## config.mk

```make
export PLATFORM = ihp-sg13g2
export DESIGN_NAME = quadrature_decoder
export DESIGN_NICKNAME = d
export VERILOG_FILES = /design/src/rtl/quadrature_decoder.sv
export SDC_FILE = /design/constraint.sdc
export NUM_CORES = 1
export LEC_CHECK = 0
export BUFFER_PORTS_ARGS = -buffer_cell sg13g2_buf_1
export CAP_MARGIN = 20
export CORE_UTILIZATION = 45
export CTS_CLUSTER_SIZE = 7
export DETAILED_ROUTE_END_ITERATION = 7
export PLACE_DENSITY = 0.72
export SYNTH_ARGS = -nofsm -noshare
export SYNTH_HDL_FRONTEND = slang
export SYNTH_SLANG_ARGS = --single-unit
```

## constraint.sdc

```tcl
create_clock -name clk_i -period 1.7 [get_ports clk_i]
set_input_delay 0.17 -clock clk_i [delete_from_list [all_inputs] [get_ports clk_i]]
set_output_delay 0.17 -clock clk_i [all_outputs]
set_load 0.01 [all_outputs]
```

## src/rtl/quadrature_decoder.sv

```systemverilog
// Quadrature encoder decoder: synchronized, glitch-filtered A/B channels drive a wrapping up/down position counter.
// Optional index channel (zeroes the count on its filtered rising edge) is enabled by defining QDEC_INDEX_EN.
module quadrature_decoder #(
    parameter int WIDTH      = 16,
    parameter int FILTER_LEN = 3
) (
    input  logic             clk_i,
    input  logic             rstn_i,
    input  logic             a_i,
    input  logic             b_i,
`ifdef QDEC_INDEX_EN
    input  logic             idx_i,
`endif
    input  logic             load_en_i,
    input  logic [WIDTH-1:0] load_count_i,
    input  logic             err_clr_i,
    output logic [WIDTH-1:0] count_o,
    output logic             dir_o,
    output logic             step_o,
    output logic             err_o
);

`ifdef QDEC_INDEX_EN
    localparam int NCH = 3;
`else
    localparam int NCH = 2;
`endif
    localparam logic [3:0] FL_LAST = 4'(FILTER_LEN - 1);

    logic [NCH-1:0] raw;
    logic [NCH-1:0] filt;

`ifdef QDEC_INDEX_EN
    assign raw = {idx_i, a_i, b_i};
`else
    assign raw = {a_i, b_i};
`endif

    // Reset asserts immediately but releases only on a clock edge.
    logic [1:0] rst_sync_q;
    logic       rst_n_int;

    always_ff @(posedge clk_i or negedge rstn_i) begin
        if (!rstn_i) rst_sync_q <= 2'b00;
        else         rst_sync_q <= {rst_sync_q[0], 1'b1};
    end
    assign rst_n_int = rst_sync_q[1];

    genvar gi;
    generate
        for (gi = 0; gi < NCH; gi++) begin : g_ch
            logic [1:0] sync_q;
            logic       filt_q;
            logic [3:0] cnt_q;

            always_ff @(posedge clk_i or negedge rst_n_int) begin
                if (!rst_n_int) begin
                    sync_q <= 2'b00;
                    filt_q <= 1'b0;
                    cnt_q  <= 4'd0;
                end else begin
                    sync_q <= {sync_q[0], raw[gi]};
                    if (sync_q[1] == filt_q) begin
                        cnt_q <= 4'd0;
                    end else if (cnt_q == FL_LAST) begin
                        filt_q <= sync_q[1];
                        cnt_q  <= 4'd0;
                    end else begin
                        cnt_q <= cnt_q + 4'd1;
                    end
                end
            end
            assign filt[gi] = filt_q;
        end
    endgenerate

    function automatic logic [1:0] gray2bin(input logic [1:0] g);
        return {g[1], g[1] ^ g[0]};
    endfunction

    logic [WIDTH-1:0] count_q, count_d;
    logic [1:0]       ab_prev_q, ab_prev_d;
    logic             dir_q, dir_d;
    logic             step_q, step_d;
    logic             err_q, err_d;
    logic [1:0]       delta;
    logic             illegal;

    assign delta = gray2bin(filt[1:0]) - gray2bin(ab_prev_q);

`ifdef QDEC_INDEX_EN
    logic idx_prev_q;
    always_ff @(posedge clk_i or negedge rst_n_int) begin
        if (!rst_n_int) idx_prev_q <= 1'b0;
        else            idx_prev_q <= filt[2];
    end
`endif

    always_comb begin
        count_d   = count_q;
        dir_d     = dir_q;
        step_d    = 1'b0;
        ab_prev_d = ab_prev_q;
        illegal   = 1'b0;
        // A change arriving right after a step is held one cycle so step_o never pulses back to back.
        if (!step_q) begin
            ab_prev_d = filt[1:0];
            case (delta)
                2'd1: begin
                    count_d = count_q + 1'b1;
                    dir_d   = 1'b1;
                    step_d  = 1'b1;
                end
                2'd3: begin
                    count_d = count_q - 1'b1;
                    dir_d   = 1'b0;
                    step_d  = 1'b1;
                end
                2'd2:    illegal = 1'b1;
                default: ;
            endcase
        end
`ifdef QDEC_INDEX_EN
        if (filt[2] && !idx_prev_q) begin
            count_d = '0;
            dir_d   = dir_q;
            step_d  = 1'b0;
        end
`endif
        if (load_en_i) begin
            count_d = load_count_i;
            dir_d   = dir_q;
            step_d  = 1'b0;
        end
        err_d = illegal | (err_q & ~err_clr_i);
    end

    always_ff @(posedge clk_i or negedge rst_n_int) begin
        if (!rst_n_int) begin
            count_q   <= '0;
            ab_prev_q <= 2'b00;
            dir_q     <= 1'b1;
            step_q    <= 1'b0;
            err_q     <= 1'b0;
        end else begin
            count_q   <= count_d;
            ab_prev_q <= ab_prev_d;
            dir_q     <= dir_d;
            step_q    <= step_d;
            err_q     <= err_d;
        end
    end

    assign count_o = count_q;
    assign dir_o   = dir_q;
    assign step_o  = step_q;
    assign err_o   = err_q;

endmodule

```

==> impl_metrics.csv <==
group,metric,value,unit
run_status,status,"completed",
timing,fin_hold_ws,0.02736,ns
floorplan,die_x,124.1,um
pwr,power.switching,930.0,uW
grt,grt_max_degree,9,
critical_path,rr_startpoint,"g_ch[1].filt_q",
synthesis,ys_ff_latch,37,
timing,fmax,692.3,MHz
synthesis,synthesis.nets,224,
timing,grt_setup_unrepaired,"false",
critical_path,critPathCaptureType,"flip-flop",
drt,vias,1497,
job,max_cap_violations,0,
cts,postCtsHoldBufs,0,
layout,n_antenna_cell,0,
critical_path,critical_path_class,"flip-flop to flip-flop",
critical_path,crit_family,"XOR/XNOR gates",
cts,cts.repair.resized,0,
drt,route.metal4.wl,103,um
timing,hold_violations,0,
floorplan,well_tap_count,0,
timing,worst_clock_skew,0.004038,ns
cts,clockBufferDepth,2,
synthesis,ys_warn_count,1,
grt,grt_pass1_vias,1600,
synthesis,ys_types,29,
worst_hold_path,whs_path_depth,1,
place,dp.cells,248,
timing,drv_fanout,0,
drt,detail-route-antenna-nets,0,
layout,drive_above_1_share,0.05769,
timing,setup_viol,0,
worst_hold_path,hold_end,"g_ch[1].sync_q[0]",
synthesis,syn_area_per_cell,17.70,sq um
critical_path,crit_chain,"xor2_1 -> xnor2_1 -> nor2b_2 -> buf_1 -> o21ai_1 -> xnor2_1 -> mux2_1",
pwr,power_density,745.4,nW/um^2
worst_hold_path,worstHoldStart,"a_i",
floorplan,io_pins,41,
timing,setup_tns,0,ns
pwr,swShare,0.3079,
layout,seq_area,1813,sq um
critical_path,worst-path-max-fanout,8,
pwr,power_frac_clock,0.129,
cts,post-cts-setup-buffers,0,
critical_path,timing.critical_path.depth,7,
critical_path,crit_buf_inv,1,
timing,maxSlewHeadroom,0.9086,
drt,wire_per_inst,22.05,um
floorplan,die_h,124.1,um
layout,area_delta_synth_final,13.29,%
critical_path,worst_path_most_repeated_cell,"xnor2_1",
drt,post-route-drc-count,0,
drt,wl_metal3,2.637,mm
drt,initialDrtViolationCount,60,
floorplan,core_area,7720,sq um
critical_path,rr_worst_depth,7,
pwr,p_int,2090,uW
cts,htree_levels,3,
drt,metal2_length,2.991,mm
critical_path,ff2ff_setup_slack,0.26,ns
layout,fillers,445,
timing,drv_slew,0,
grt,overflow,0,
critical_path,critPathMaxStageDelay,0.24,ns
critical_path,crit_slowest_cell,"dfrbpq_1",
floorplan,rows,23,
grt,grtUsageTotal,0.05498,
critical_path,cp.arrival,1.55,ns
place,io_buffer_count,40,
cts,cts_buffers,9,
cts,clk_pin_slew,0.04,ns
place,gp_congestion,0.5131,
critical_path,critPathLaunchType,"flip-flop",
floorplan,start_util,0.4632,
layout,fin_cells,260,
layout,multiInputGateArea,1658,sq um
timing,min_period_over_period,0.8496,
drt,drt_wl_total,5.732,mm
pwr,vdd_drop_max,5.493,mV
critical_path,required,1.81,ns
cts,cts_num_sinks,37,
layout,final_common_cell,"buf_1",
drt,viasPerCell,5.758,
cts,ctsRootBufferMaster,"buf_4",
worst_hold_path,hp-class,"input pin to flip-flop",
grt,grt_pass1_wl,9.432,mm
pwr,p_leak,0.2452,uW
synthesis,syn-instance-count,202,
pwr,seqPwrFrac,0.541,
pwr,power.share.combinational,0.331,
grt,antenna_found_initial,0,
floorplan,die_area,15410,sq um
timing,min_period,1.444,ns
layout,final_util,0.5248,
synthesis,seq_area_frac_synth,0.5069,
drt,drt_pre_antenna_iters,4,
cts,clkLatencyLatePin,0.22,ns
layout,final_nets,281,
synthesis,synth_area,3576,sq um
pwr,design_power_total,3020,uW
critical_path,r2r_end,"count_o[11]",
place,post-dp-hpwl,4.598,mm
timing,worst_pin_slew,0.2291,ns
layout,most-common-layout-cells,"buf_1, dfrbpq_1, o21ai_1",
cts,cts_tree,"done",
critical_path,cp-startpoint,"g_ch[1].filt_q",
layer usage:
layer	part of all wire	global-route usage
Metal4	0.018	0
Metal3	0.46	0.09012
Metal2	0.52	0.1354
Metal5	0	0
worst register-to-register path, stage delays in order, from the launching register on:
cell      delay, ns
dfrbpq_1       0.24
xor2_1         0.19
xnor2_1        0.15
nor2b_2        0.23
buf_1          0.21
o21ai_1        0.10
xnor2_1        0.11
mux2_1         0.11
final cells by class:
cell class	count	area share
sequential	37	0.4474
clock inverter	3	0.004030
tie	1	0.001791
timing repair buffer	52	0.09315
inverter	9	0.01209
clock buffer	9	0.03224
multi-input combinational	149	0.4093
per-stage QoR:
stage / setup WS, ns / instance area, sq um
after floorplan: 0.4295 / 3576
after global placement: 0.2860 / 3905
after detailed placement: 0.2554 / 3905
after CTS: 0.2388 / 4052
after global routing: 0.1269 / 4052
final: 0.2556 / 4052
Yosys cell counts:
master,n,share of area
nand2b_2,1,0.0041
nand2b_1,3,0.0076
nand2_2,1,0.0030
nand3_1,7,0.018
buf_2,3,0.0076
nor2b_1,1,0.0025
and2_1,3,0.0076
tiehi,1,0.0020
and4_1,2,0.0081
inv_1,9,0.014
xnor2_1,16,0.065
or3_1,3,0.011
nor4_1,6,0.018
a22oi_1,2,0.0061
xor2_1,11,0.045
or2_1,3,0.0076
o21ai_1,21,0.053
mux2_1,14,0.071
nand4_1,1,0.0030
nor4_2,2,0.012
nor3_1,13,0.033
a21oi_1,4,0.010
nand2_1,13,0.026
and2_2,1,0.0030
dfrbpq_1,37,0.51
buf_1,3,0.0061
nor2_1,17,0.035
nor2b_2,1,0.0036
and3_1,3,0.011
registers in the layout, indices dropped and copies added (netlist names):
register,cells
err_o,1
rst_sync_q,2
g_ch.filt_q,2
g_ch.cnt_q,8
dir_o,1
count_o,16
g_ch.sync_q,4
ab_prev_q,2
step_o,1
cell families (layout without fill, tap and decap cells):
family	Yosys count	in the layout	share of synthesized area
buffers and inverters	15	73	0.02740
muxes	14	14	0.07103
and+or+nand+nor	81	81	0.2136
xor gates and xnor gates	27	27	0.1096
other	1	1	0.002029
AOI/OAI and AO/OA	27	27	0.06949
DFF	37	37	0.5069
how the worst max path moves through the flow:
stage	end
5_1_grt	count_o[11]
3_5_place_dp	count_o[11]
4_1_cts	count_o[11]
6_report	count_o[11]
2_1_floorplan	count_o[15]
3_3_place_gp	count_o[11]
power by group through the flow:
| stage | clock (uW) | sequential [uW] | combinational (uW) |
|---|---|---|---|
| after floorplan | 0 | 1640 | 735 |
| after CTS | 402 | 1640 | 1010 |
| after global routing | 432 | 1660 | 1120 |
| after detailed placement | 0 | 1650 | 1000 |
| final | 389 | 1630 | 999 |
| after global placement | 0 | 1640 | 978 |
Power figures use the tool's default switching activity.
